`src/rtl/cr_core_pkg.sv`:
```
// Shared definitions for cr_core: opcode values, FSM states and instruction field positions.
package cr_core_pkg;

  localparam logic [3:0] OP_ADD    = 4'd0;
  localparam logic [3:0] OP_SUB    = 4'd1;
  localparam logic [3:0] OP_AND    = 4'd2;
  localparam logic [3:0] OP_OR     = 4'd3;
  localparam logic [3:0] OP_XOR    = 4'd4;
  localparam logic [3:0] OP_SHIFT  = 4'd5;
  localparam logic [3:0] OP_LOAD   = 4'd6;
  localparam logic [3:0] OP_STORE  = 4'd7;
  localparam logic [3:0] OP_MOVE   = 4'd8;
  localparam logic [3:0] OP_JUMP   = 4'd9;
  localparam logic [3:0] OP_LOADC  = 4'd10;
  localparam logic [3:0] OP_OUT    = 4'd11;
  localparam logic [3:0] OP_JUMPZ  = 4'd12;
  localparam logic [3:0] OP_LOADCH = 4'd13;
  localparam logic [3:0] OP_HALT   = 4'd14;
  localparam logic [3:0] OP_NOP    = 4'd15;

  localparam int OPC_LSB = 12;
  localparam int EH_LSB  = 10;
  localparam int EL_LSB  = 8;
  localparam int K_LSB   = 0;

  typedef enum logic [1:0] {
    ST_FETCH  = 2'd0,
    ST_EXEC   = 2'd1,
    ST_MEM    = 2'd2,
    ST_HALTED = 2'd3
  } state_e;

endpackage

```
`src/rtl/cr_alu.sv`:
```
// Combinational ALU for cr_core: ADD/SUB/AND/OR/XOR/SHIFT; any other opcode passes B through (used by MOVE).
module cr_alu
  import cr_core_pkg::*;
#(
  parameter int DATA_WIDTH = 16
) (
  input  logic [3:0]            op_i,
  input  logic [DATA_WIDTH-1:0] a_i,
  input  logic [DATA_WIDTH-1:0] b_i,
  input  logic                  shr_i,
  output logic [DATA_WIDTH-1:0] res_o,
  output logic                  zero_o
);

  localparam logic [DATA_WIDTH-1:0] WIDTH_V = DATA_WIDTH'(DATA_WIDTH);

  always_comb begin
    res_o = b_i;
    case (op_i)
      OP_ADD: res_o = a_i + b_i;
      OP_SUB: res_o = a_i - b_i;
      OP_AND: res_o = a_i & b_i;
      OP_OR:  res_o = a_i | b_i;
      OP_XOR: res_o = a_i ^ b_i;
      OP_SHIFT: begin
        if (b_i >= WIDTH_V) res_o = '0;
        else if (shr_i)     res_o = a_i >> b_i;
        else                res_o = a_i << b_i;
      end
      default: ;
    endcase
  end

  assign zero_o = (res_o == '0);

endmodule

```
`src/rtl/cr_core.sv`:
```
// Multi-cycle 4-register CPU with req/ack instruction and data memory ports.
// Define CR_CORE_ZFLAG_EN to build the zero flag and a real JUMPZ; otherwise JUMPZ acts as NOP.
module cr_core
  import cr_core_pkg::*;
#(
  parameter int DATA_WIDTH      = 16,
  parameter int INST_ADDR_WIDTH = 8,
  parameter int DATA_ADDR_WIDTH = 8
) (
  input  logic                       i_clk,
  input  logic                       i_reset,
  output logic                       o_imem_req,
  output logic [INST_ADDR_WIDTH-1:0] o_imem_addr,
  input  logic                       i_imem_ack,
  input  logic [15:0]                i_imem_data,
  output logic                       o_dmem_req,
  output logic                       o_dmem_we,
  output logic [DATA_ADDR_WIDTH-1:0] o_dmem_addr,
  output logic [DATA_WIDTH-1:0]      o_dmem_wdata,
  input  logic                       i_dmem_ack,
  input  logic [DATA_WIDTH-1:0]      i_dmem_rdata,
  output logic [DATA_WIDTH-1:0]      o_out,
  output logic                       o_out_valid,
  output logic                       o_halted
);

  state_e                     state_q;
  logic [INST_ADDR_WIDTH-1:0] pc_q;
  logic [15:0]                ir_q;
  logic [DATA_WIDTH-1:0]      regs_q [4];
  logic                       imem_req_q, dmem_req_q, dmem_we_q, out_valid_q, halted_q;
  logic [DATA_ADDR_WIDTH-1:0] dmem_addr_q;
  logic [DATA_WIDTH-1:0]      dmem_wdata_q, out_q;
`ifdef CR_CORE_ZFLAG_EN
  logic                       z_q;
`endif

  logic [3:0]                 opc;
  logic [1:0]                 eh, el;
  logic [7:0]                 k;
  logic [DATA_WIDTH-1:0]      k_ext, alu_a_d, alu_b_d, alu_res;
  logic                       alu_zero;
  logic [INST_ADDR_WIDTH-1:0] pc_inc_d, jump_tgt;

  assign opc      = ir_q[OPC_LSB +: 4];
  assign eh       = ir_q[EH_LSB +: 2];
  assign el       = ir_q[EL_LSB +: 2];
  assign k        = ir_q[K_LSB +: 8];
  assign k_ext    = DATA_WIDTH'(k);
  assign pc_inc_d = pc_q + INST_ADDR_WIDTH'(1);
  assign jump_tgt = regs_q[0][INST_ADDR_WIDTH-1:0];

  // SHIFT operates on reg[eh] by k or rd; MOVE routes reg[el] through the ALU so Z is shared.
  always_comb begin
    alu_a_d = el[1] ? regs_q[1] : regs_q[0];
    alu_b_d = el[0] ? k_ext : regs_q[2];
    if (opc == OP_SHIFT) begin
      alu_a_d = regs_q[eh];
      alu_b_d = el[1] ? k_ext : regs_q[3];
    end else if (opc == OP_MOVE) begin
      alu_b_d = regs_q[el];
    end
  end

  cr_alu #(.DATA_WIDTH(DATA_WIDTH)) u_alu (
    .op_i   (opc),
    .a_i    (alu_a_d),
    .b_i    (alu_b_d),
    .shr_i  (el[0]),
    .res_o  (alu_res),
    .zero_o (alu_zero)
  );

`ifndef CR_CORE_ZFLAG_EN
  logic zero_unused;
  assign zero_unused = alu_zero;
`endif

  always_ff @(posedge i_clk) begin
    if (i_reset) begin
      state_q     <= ST_FETCH;
      pc_q        <= '0;
      for (int i = 0; i < 4; i++) regs_q[i] <= '0;
      imem_req_q  <= 1'b0;
      dmem_req_q  <= 1'b0;
      dmem_we_q   <= 1'b0;
      out_q       <= '0;
      out_valid_q <= 1'b0;
      halted_q    <= 1'b0;
`ifdef CR_CORE_ZFLAG_EN
      z_q         <= 1'b0;
`endif
    end else begin
      out_valid_q <= 1'b0;
      case (state_q)
        // Only the cycle after reset reaches FETCH with req low; every other entry arrives with req set.
        ST_FETCH: begin
          if (!imem_req_q) begin
            imem_req_q <= 1'b1;
          end else if (i_imem_ack) begin
            ir_q       <= i_imem_data;
            imem_req_q <= 1'b0;
            state_q    <= ST_EXEC;
          end
        end
        ST_EXEC: begin
          state_q    <= ST_FETCH;
          imem_req_q <= 1'b1;
          pc_q       <= pc_inc_d;
          case (opc)
            OP_ADD, OP_SUB, OP_AND, OP_OR, OP_XOR, OP_SHIFT, OP_MOVE: begin
              regs_q[eh] <= alu_res;
`ifdef CR_CORE_ZFLAG_EN
              z_q        <= alu_zero;
`endif
            end
            OP_LOADC:  regs_q[eh] <= k_ext;
            OP_LOADCH: regs_q[eh][15:8] <= k;
            OP_LOAD, OP_STORE: begin
              state_q      <= ST_MEM;
              imem_req_q   <= 1'b0;
              pc_q         <= pc_q;
              dmem_req_q   <= 1'b1;
              dmem_we_q    <= (opc == OP_STORE);
              dmem_addr_q  <= k[DATA_ADDR_WIDTH-1:0];
              dmem_wdata_q <= regs_q[eh];
            end
            OP_JUMP: pc_q <= jump_tgt;
`ifdef CR_CORE_ZFLAG_EN
            OP_JUMPZ: if (z_q) pc_q <= jump_tgt;
`endif
            OP_OUT: begin
              out_q       <= regs_q[eh];
              out_valid_q <= 1'b1;
            end
            OP_HALT: begin
              state_q    <= ST_HALTED;
              imem_req_q <= 1'b0;
              pc_q       <= pc_q;
              halted_q   <= 1'b1;
            end
            default: ;
          endcase
        end
        ST_MEM: begin
          if (i_dmem_ack) begin
            dmem_req_q <= 1'b0;
            dmem_we_q  <= 1'b0;
            if (!dmem_we_q) regs_q[eh] <= i_dmem_rdata;
            pc_q       <= pc_inc_d;
            imem_req_q <= 1'b1;
            state_q    <= ST_FETCH;
          end
        end
        ST_HALTED: ;
        default: state_q <= ST_FETCH;
      endcase
    end
  end

  assign o_imem_req   = imem_req_q;
  assign o_imem_addr  = pc_q;
  assign o_dmem_req   = dmem_req_q;
  assign o_dmem_we    = dmem_we_q;
  assign o_dmem_addr  = dmem_addr_q;
  assign o_dmem_wdata = dmem_wdata_q;
  assign o_out        = out_q;
  assign o_out_valid  = out_valid_q;
  assign o_halted     = halted_q;

endmodule

```
`config.mk`:
```
export PLATFORM = asap7
export DESIGN_NAME = cr_core
export DESIGN_NICKNAME = d
export VERILOG_FILES = /design/src/rtl/cr_core_pkg.sv /design/src/rtl/cr_alu.sv /design/src/rtl/cr_core.sv
export SDC_FILE = /design/constraint.sdc
export NUM_CORES = 1
export LEC_CHECK = 0
export BUFFER_PORTS_ARGS = -buffer_cell BUFx4_ASAP7_75t_R
export CAP_MARGIN = 30
export CORE_UTILIZATION = 50
export CORNER = WC
export DETAILED_ROUTE_END_ITERATION = 6
export PLACE_DENSITY = 0.8
export SLEW_MARGIN = 0
export SYNTH_ARGS = -nofsm -noshare
export SYNTH_HDL_FRONTEND = slang
export SYNTH_HIERARCHICAL = 1
export SYNTH_MINIMUM_KEEP_SIZE = 0
export SYNTH_SLANG_ARGS = --single-unit
export TNS_END_PERCENT = 30
```
`constraint.sdc`:
```
# times in ps, capacitances in fF
create_clock -name i_clk -period 1140 [get_ports i_clk]
set_clock_uncertainty 15 [all_clocks]
set_input_delay 114 -clock i_clk [delete_from_list [all_inputs] [get_ports i_clk]]
set_output_delay 114 -clock i_clk [all_outputs]
set_load 1 [all_outputs]
```
==> results of run 1 <==
layout make-up:
cell class              count  area [um^2]  area share (%)
clock buffers              21         4.75            2.30
inverters                 171         7.60            3.67
well taps                 146         4.26            2.06
clock inverters            11         1.76           0.853
multi-input cells        1242          134            64.8
flip-flops and latches    139         40.6            19.6
repair buffers            150         13.9            6.72
worst min-delay path by stage:
stage / startpoint / to / slack (ps) / depth (start not counted)
final: i_imem_data[3] / ir_q[3]$_DFFE_PP_ / 14 / 2
after global routing: i_imem_data[3] / ir_q[3]$_DFFE_PP_ / 10 / 2
after CTS: i_imem_data[3] / ir_q[3]$_DFFE_PP_ / 16 / 2
after detailed placement: regs_q[0][3]$_SDFFCE_PN0P_ / regs_q[0][3]$_SDFFCE_PN0P_ / 63 / 1
after global placement: regs_q[0][3]$_SDFFCE_PN0P_ / regs_q[0][3]$_SDFFCE_PN0P_ / 62 / 1
after floorplan: regs_q[0][0]$_SDFFCE_PN0P_ / regs_q[0][0]$_SDFFCE_PN0P_ / 60 / 1
per-layer routing:
layer  global-route usage (%)  part of all wire, %
M2                       30.2                   33
M3                       25.3                   48
M4                       3.79                   16
M5                       2.60                  2.8
M6                          0                    0
M7                          0                    0
power breakdown:
part           internal, mW  total, mW  switching, mW  leakage, nW
logic                 0.194      0.425          0.228         2210
clock network        0.0747      0.127         0.0517          119
registers             0.142      0.157         0.0143          381
registers in the layout, summed over array words and instances, names as in the netlist, 2 cells and up, named ones only:
register      flops
ir_q             16
o_dmem_addr       8
o_dmem_wdata     16
o_imem_addr       8
o_out            16
regs_q           64
state_q           2
worst reg2reg max path: cells and delay by family, from the launching register on:
family,cells,stage delay (ps)
AOI/OAI and AO/OA,10,510
and+or+nand+nor,7,364
DFF,1,156
buffers and inverters,1,68
metrics by stage:
| stage | area, um^2 | hold slack [ps] | utilization [%] | worst slack (ps) | total power, mW |
|---|---|---|---|---|---|
| 2_1_floorplan | 197 | 59.9 | - | 2.50 | 0.523 |
| 3_3_place_gp | 200 | 61.9 | 51.4 | 51.4 | 0.573 |
| 3_5_place_dp | 200 | 62.8 | 51.4 | 42.5 | 0.577 |
| 4_1_cts | 207 | 16.0 | 53.1 | 34.1 | 0.701 |
| 5_1_grt | 207 | 10.1 | 53.1 | 0.954 | 0.726 |
| 6_report | 207 | 14.0 | 53.1 | 18.4 | 0.708 |
==> metrics.yaml, run 1 <==
status: "finished, final reports clean"
syn-mean-instance-area_um2: 0.113
area_growth_syn_to_layout_pct: 5.22
peakVddDrop_mv: 1.14
number_of_vias_in_the_routed_layout: 16900
dp_cells: 1848
post_cts_resized: 0
timing.critical_path.cells: "BUFx3 > NAND2x1 > OA211x2 > AO21x1 > AO21x1 > AO21x2 > OR5x1 > OR3x1 > OA211x2 > OR4x1 > AND2x2 > AND4x1 > OA211x2 > AO221x1 > OA211x2 > OR3x2 > AO221x1 > AO32x1"
timing_worst_slew_pin_value_ps: 249
critical-path-top-delay-family: "compound AO/OA/AOI/OAI gates"
period_minus_slack_ps: 1122
setup_total_negative_slack_ps: 0
slowest_stage: "DFFHQNx3_ASAP7_75t_R"
leakagePower_nw: 2710
worst-r2r-cell-count: 18
path_depth: 18
antenna_cells_inserted: 0
routedWlPerCell_um: 2.77
worst-setup-path-type: "flop to flop"
cts_tree: "done"
total_length_of_routed_wires_um: 5220
cts-root-to-sink-buffers: 2
boundaryPins: 89
nFillCells: 1932
layout-drive-gt1-share_pct: 36.0
summed_instance_area_of_the_synthesized_netlist_um2: 197
cts_sinks: 139
holdBufCountCts: 0
drt_iter0_markers: 515
timing.critical_path.from_type: "flop"
cap_violations: 0
grt_start_max_net_pins: 45
worst-path-max-fanout: 28
critPathCaptureType: "flop"
die_h_um: 21.8
tritoncts.num_buffers: 17
path_common_cell: "OA211x2_ASAP7_75t_R"
setup_viol: 0
cp-endpoint: "regs_q[3][12]$_DFFE_PP_"
root_buffer: "BUFx4_ASAP7_75t_R"
worst_r2r_endpoint: "regs_q[3][12]$_DFFE_PP_"
mappedNetlistNets: 1778
grt_setup_unrepaired: "false"
final_max_slew_viol_count: 0
final-instance-count-excl-fill: 1880
cpPeakStageDelay_ps: 156
mostFrequentLayoutCells: "AO21x1_ASAP7_75t_R (218), INVx1_ASAP7_75t_R (163), NAND2x1_ASAP7_75t_R (156)"
placement_rows: 73
timing.critical_path.buf_inv: 1
cts.reportedPaths.clkPinSlew_ps: 27
drt-m2-wl_um: 1740
hold_viol_final: 0
grt_pass1_vias: 14500
worst-endpoint-required_ps: 1245
detailroute.wirelength.m3_um: 2510
routed-wl-m4_um: 819
initial_core_util_pct: 50.5
place_congestion: 0.648
clk_latency_ps: 131
power-per-cell-area_nw_per_um2: 3420
syn_inst: 1741
detailedPlacementHpwl_um: 3980
port-buffer-count: 88
die_w_um: 21.8
worst_slew_margin_rel_pct: 22.2
grt_remaining_overflow: 0
ys_warn_count: 33
finalCritPeriodShare_pct: 98.4
mean_number_of_vias_per_cell: 9.00
timing.reg2reg.setup_slack_ps: 18
die-area_um2: 477
global_route.usage.total_pct: 12.7
core-area_um2: 390
critical_path_arrival_ps: 1226
finish.net_count: 1758
achievable-frequency_mhz: 892
commonest_non_fill_non_tap_cell_in_the_layout: "AO21x1_ASAP7_75t_R"
cts_post_setup_buffers_inserted: 0
grt_first_pass_wirelength_um: 7820
min-delay-path-class: "primary input to flop"
antenna_left: 0
residual_drc_count: 0
pre_repair_dr_iteration_count: 7
htree_levels: 4
Note: power is estimated with default switching activity, not from simulation.
==> inputs of run 2 (changes only) <==
--- a/config.mk
+++ b/config.mk
@@ -7,10 +7,10 @@
 export LEC_CHECK = 0
 export BUFFER_PORTS_ARGS = -buffer_cell BUFx4_ASAP7_75t_R
 export CAP_MARGIN = 30
-export CORE_UTILIZATION = 50
+export CORE_UTILIZATION = 57
 export CORNER = WC
 export DETAILED_ROUTE_END_ITERATION = 6
-export PLACE_DENSITY = 0.8
+export PLACE_DENSITY = 0.88
 export SLEW_MARGIN = 0
 export SYNTH_ARGS = -nofsm -noshare
 export SYNTH_HDL_FRONTEND = slang
==> metrics.yaml, run 2 (synthesis results as in run 1) <==
status: "finished, final reports clean"
residual_drc_count: 0
setup.worst_path.start: "ir_q[13]$_DFFE_PP_"
period_minus_slack_ps: 1115
worst-path-max-fanout: 12
antenna_left: 0
setup_total_negative_slack_ps: 0
post_cts_resized: 0
slowest_stage: "DFFHQNx1_ASAP7_75t_R"
place_congestion: 0.683
setup_viol: 0
timing.critical_path.buf_inv: 4
timing.critical_path.from_type: "flop"
boundaryPins: 89
die-area_um2: 423
placement_rows: 68
worst-setup-path-type: "flop to flop"
finalCritPeriodShare_pct: 97.8
initial_core_util_pct: 57.8
crit-reg2reg-launch: "ir_q[13]$_DFFE_PP_"
cts_sinks: 139
mostFrequentLayoutCells: "AO21x1_ASAP7_75t_R (218), INVx1_ASAP7_75t_R (163), NAND2x1_ASAP7_75t_R (156)"
critical-path-top-delay-family: "compound AO/OA/AOI/OAI gates"
drt_iter0_markers: 693
stdcell_area_um2: 205
cp-endpoint: "regs_q[3][13]$_DFFE_PP_"
routedWlPerCell_um: 2.77
grt_setup_unrepaired: "false"
cts.reportedPaths.clkPinSlew_ps: 26
worst-endpoint-required_ps: 1244
final-instance-count-excl-fill: 1859
worst-r2r-cell-count: 20
htree_levels: 4
grt_first_pass_wirelength_um: 7710
number_of_flip_flops_in_the_largest_register: 64
detailedPlacementHpwl_um: 3870
power-per-cell-area_nw_per_um2: 3370
worst_r2r_endpoint: "regs_q[3][13]$_DFFE_PP_"
critical_path_arrival_ps: 1219
dp_cells: 1827
min-delay-path-class: "primary input to flop"
holdCritStartpoint: "i_imem_data[1]"
commonest_non_fill_non_tap_cell_in_the_layout: "AO21x1_ASAP7_75t_R"
grt_remaining_overflow: 0
die_w_um: 20.6
holdBufCountCts: 0
cap_violations: 0
dp_slack_ps: 53.6
timing.critical_path.cells: "NAND2x2 > OR3x1 > BUFx2 > OA211x2 > AO21x1 > AO21x1 > BUFx2 > INVx1 > AND5x1 > OA211x2 > XNOR2x2 > INVx1 > AND4x1 > AND2x2 > AO221x1 > XNOR2x2 > AO221x1 > AND2x2 > AO221x2 > AO32x1"
cpPeakStageDelay_ps: 103
layout-drive-gt1-share_pct: 35.6
layout.core_utilization_pct: 60.2
area_growth_syn_to_layout_pct: 4.18
root_buffer: "BUFx4_ASAP7_75t_R"
cts_post_setup_buffers_inserted: 0
pre_repair_dr_iteration_count: 4
routed-wl-m4_um: 870
layout_setup_ws_ps: 25.1
timing_worst_slew_pin_value_ps: 249
hold_viol_final: 0
peakVddDrop_mv: 1.48
cts_tree: "done"
total_length_of_routed_wires_um: 5150
leakagePower_nw: 2660
tritoncts.num_buffers: 17
number_of_vias_in_the_routed_layout: 16900
critPathCaptureType: "flop"
global_route.usage.total_pct: 14.1
top_signal_layer_used: "M6"
min_hold_slack_ps: 16.4
final_max_slew_viol_count: 0
max_flop_register: "regs_q"
mean_number_of_vias_per_cell: 9.09
fin_total_pwr_mw: 0.690
timing.reg2reg.setup_slack_ps: 25
path_depth: 20
achievable-frequency_mhz: 897
core-area_um2: 340
detailroute.wirelength.m3_um: 2520
worst_slew_margin_rel_pct: 22.3
grt_start_max_net_pins: 47
drt-m2-wl_um: 1600
clk_latency_ps: 129
grt_pass1_vias: 14500
port-buffer-count: 88
finish.net_count: 1747
antenna_cells_inserted: 0
die_h_um: 20.6
place_area_um2: 199
cts-root-to-sink-buffers: 2
-- run 2: cell count changes in the layout (fill, tap and decap cells not counted), sizes merged --
| cell | previous run | this run |
|---|---|---|
| BUF | 171 | 158 |
| INV | 179 | 181 |
-- run 2: final cells by class --
cell class	count	area, um^2
sequential	139	40.6
inverter	171	7.60
timing repair buffer	139	13.1
clock inverter	13	1.97
multi-input combinational	1242	134
fill	1608	135
clock buffer	19	3.65
tap	136	3.97
-- run 2: how the worst min path moves through the flow --
stage                            endpoint  slack, ps  depth (start not counted)
2_1_floorplan  regs_q[0][0]$_SDFFCE_PN0P_         60                          1
3_3_place_gp   regs_q[0][3]$_SDFFCE_PN0P_         62                          1
3_5_place_dp   regs_q[0][0]$_SDFFCE_PN0P_         63                          1
4_1_cts                 ir_q[7]$_DFFE_PP_         17                          2
5_1_grt                 ir_q[7]$_DFFE_PP_         10                          2
6_report                ir_q[1]$_DFFE_PP_         16                          2
-- run 2: metal layers --
metal  up-vias  track usage [%]
M1        6124                -
M2        8785             32.5
M3        1805             28.6
M4         186             4.03
M5           6             2.88
M6           0                0
M7           -                0
-- run 2: report_power, final --
group / total, mW / internal [mW] / switching, mW / leakage (nW)
sequential: 0.155 / 0.143 / 0.0125 / 381
combinational: 0.425 / 0.192 / 0.231 / 2190
clock: 0.110 / 0.0578 / 0.0517 / 97.3
-- run 2: worst register-to-register path, delay by kind of cell (launching register included) --
kind | cells | stage delay (ps)
AND/OR/NAND/NOR | 6 | 285
flip-flops | 1 | 103
buffers and inverters | 4 | 184
AO/OA/AOI/OAI | 8 | 397
XOR/XNOR | 2 | 123
==> inputs of run 3 (changes only) <==
--- a/config.mk
+++ b/config.mk
@@ -10,6 +10,7 @@
 export CORE_UTILIZATION = 57
 export CORNER = WC
 export DETAILED_ROUTE_END_ITERATION = 6
+export GPL_TIMING_DRIVEN = 0
 export PLACE_DENSITY = 0.88
 export SLEW_MARGIN = 0
 export SYNTH_ARGS = -nofsm -noshare
==> metrics.yaml, run 3 (synthesis results as in run 1) <==
timing.critical_path.from_type: "flop"
power-per-cell-area_nw_per_um2: 3410
worst-r2r-cell-count: 21
die_h_um: 20.6
place_congestion: 0.664
status: "finished, final reports clean"
dp_slack_ps: -113
mostFrequentLayoutCells: "AO21x1_ASAP7_75t_R (218), BUFx2_ASAP7_75t_R (169), INVx1_ASAP7_75t_R (163)"
setup.worst_path.start: "ir_q[13]$_DFFE_PP_"
commonest_non_fill_non_tap_cell_in_the_layout: "AO21x1_ASAP7_75t_R"
critPathCaptureType: "flop"
layout.core_utilization_pct: 64.4
grt_setup_unrepaired: "true"
timing_worst_slew_pin_value_ps: 171
htree_levels: 4
layout-drive-gt1-share_pct: 41.5
finish.net_count: 1914
worst_slew_margin_rel_pct: 46.5
critical-path-top-delay-family: "compound AO/OA/AOI/OAI gates"
worst-setup-path-type: "flop to flop"
path_common_cell: "BUFx2_ASAP7_75t_R"
root_buffer: "BUFx4_ASAP7_75t_R"
cts-root-to-sink-buffers: 2
mean_number_of_vias_per_cell: 8.88
slowest_stage: "DFFHQNx1_ASAP7_75t_R"
number_of_vias_in_the_routed_layout: 18000
finalCritPeriodShare_pct: 99.3
grt_first_pass_wirelength_um: 8330
tritoncts.num_buffers: 17
period_minus_slack_ps: 1132
die_w_um: 20.6
cap_violations: 0
worst-endpoint-required_ps: 1245
cp-endpoint: "regs_q[1][12]$_SDFFCE_PN0P_"
final-instance-count-excl-fill: 2026
path_depth: 21
detailedPlacementHpwl_um: 4360
place_area_um2: 210
cts.reportedPaths.clkPinSlew_ps: 25
final_max_slew_viol_count: 0
setup_viol: 0
antenna_cells_inserted: 0
cts_sinks: 139
die-area_um2: 423
peakVddDrop_mv: 1.10
global_route.usage.total_pct: 15.4
total_length_of_routed_wires_um: 5620
initial_core_util_pct: 57.8
drt_iter0_markers: 607
worst-path-max-fanout: 10
critical_path_arrival_ps: 1237
pre_repair_dr_iteration_count: 4
antenna_left: 0
timing.critical_path.buf_inv: 7
core-area_um2: 340
achievable-frequency_mhz: 884
leakagePower_nw: 2980
grt_pass1_vias: 15500
layout_setup_ws_ps: 8.22
dp_cells: 1965
setup_total_negative_slack_ps: 0
min-delay-path-class: "primary input to flop"
nFillCells: 1667
timing.critical_path.cells: "BUFx2 > INVx2 > OR4x1 > BUFx2 > BUFx2 > OA211x2 > AO21x1 > BUFx2 > INVx1 > NOR2x1 > OA211x2 > OR4x1 > AND2x2 > AND4x1 > OA211x2 > AO221x1 > OA211x2 > OR3x2 > AO221x2 > BUFx2 > AO31x2"
area_growth_syn_to_layout_pct: 11.3
worst_r2r_endpoint: "regs_q[1][12]$_SDFFCE_PN0P_"
max_flop_register: "regs_q"
timing.reg2reg.setup_slack_ps: 8
placement_rows: 68
hold_viol_final: 0
routedWlPerCell_um: 2.78
grt_remaining_overflow: 0
grt_start_max_net_pins: 20
clk_latency_ps: 130
number_of_flip_flops_in_the_largest_register: 64
residual_drc_count: 0
cts_tree: "done"
cpPeakStageDelay_ps: 93
stdcell_area_um2: 219
boundaryPins: 89
port-buffer-count: 88
crit-reg2reg-launch: "ir_q[13]$_DFFE_PP_"
[run 3: cell types whose count changed in the layout (fill, tap and decap cells not counted), sizes merged]
cell     change
BUF        +172
INV          -3
CKINVDC      -2
[run 3: routing by layer]
layer	track usage [%]	up-vias	wire (um)
M1	-	6456	-
M2	34.9	9279	1750
M3	30.7	2025	2670
M4	5.63	216	1020
M5	3.42	9	171
M6	0	0	7
M7	0	-	0
[run 3: metrics by stage]
| step | hold slack [ps] | power (mW) |
|---|---|---|
| finish | 16.3 | 0.747 |
| global route | 9.37 | 0.762 |
| CTS | 15.1 | 0.727 |
| detailed placement | 62.6 | 0.601 |
| global placement | 61.5 | 0.596 |
| floorplan | 59.9 | 0.523 |
[run 3: worst min path at each step]
stage / startpoint / to / slack (ps) / depth (start not counted)
finish: i_imem_data[5] / ir_q[5]$_DFFE_PP_ / 16 / 2
global route: i_imem_data[12] / ir_q[12]$_DFFE_PP_ / 9 / 2
CTS: i_imem_data[0] / ir_q[0]$_DFFE_PP_ / 15 / 2
detailed placement: regs_q[0][0]$_SDFFCE_PN0P_ / regs_q[0][0]$_SDFFCE_PN0P_ / 63 / 1
global placement: regs_q[0][0]$_SDFFCE_PN0P_ / regs_q[0][0]$_SDFFCE_PN0P_ / 62 / 1
floorplan: regs_q[0][0]$_SDFFCE_PN0P_ / regs_q[0][0]$_SDFFCE_PN0P_ / 60 / 1
[run 3: report_power, final]
group	internal, mW	total [mW]	switching (mW)	leakage, nW
registers	0.142	0.151	0.00844	378
logic	0.218	0.471	0.250	2490
clock network	0.0750	0.125	0.0496	117
[run 3: timing repair]
item                                    4_1_cts  5_1_grt
resized for setup                            25       10
hold buffers                                  0        0
endpoints found under the hold margin         0        0
setup buffers                                17       19
endpoints found under the setup margin       44       15
pin swaps                                    13       16
cloned                                        0        0
[run 3: layout make-up]
| class | instances | area (um^2) | area share [%] |
|---|---|---|---|
| tap | 136 | 3.97 | 1.81 |
| sequential | 139 | 40.5 | 18.5 |
| clock inverter | 8 | 0.991 | 0.453 |
| clock buffer | 24 | 5.00 | 2.28 |
| multi-input combinational | 1242 | 134 | 61.3 |
| timing repair buffer | 124 | 11.8 | 5.41 |
| buffer | 182 | 14.9 | 6.79 |
| inverter | 171 | 7.63 | 3.48 |
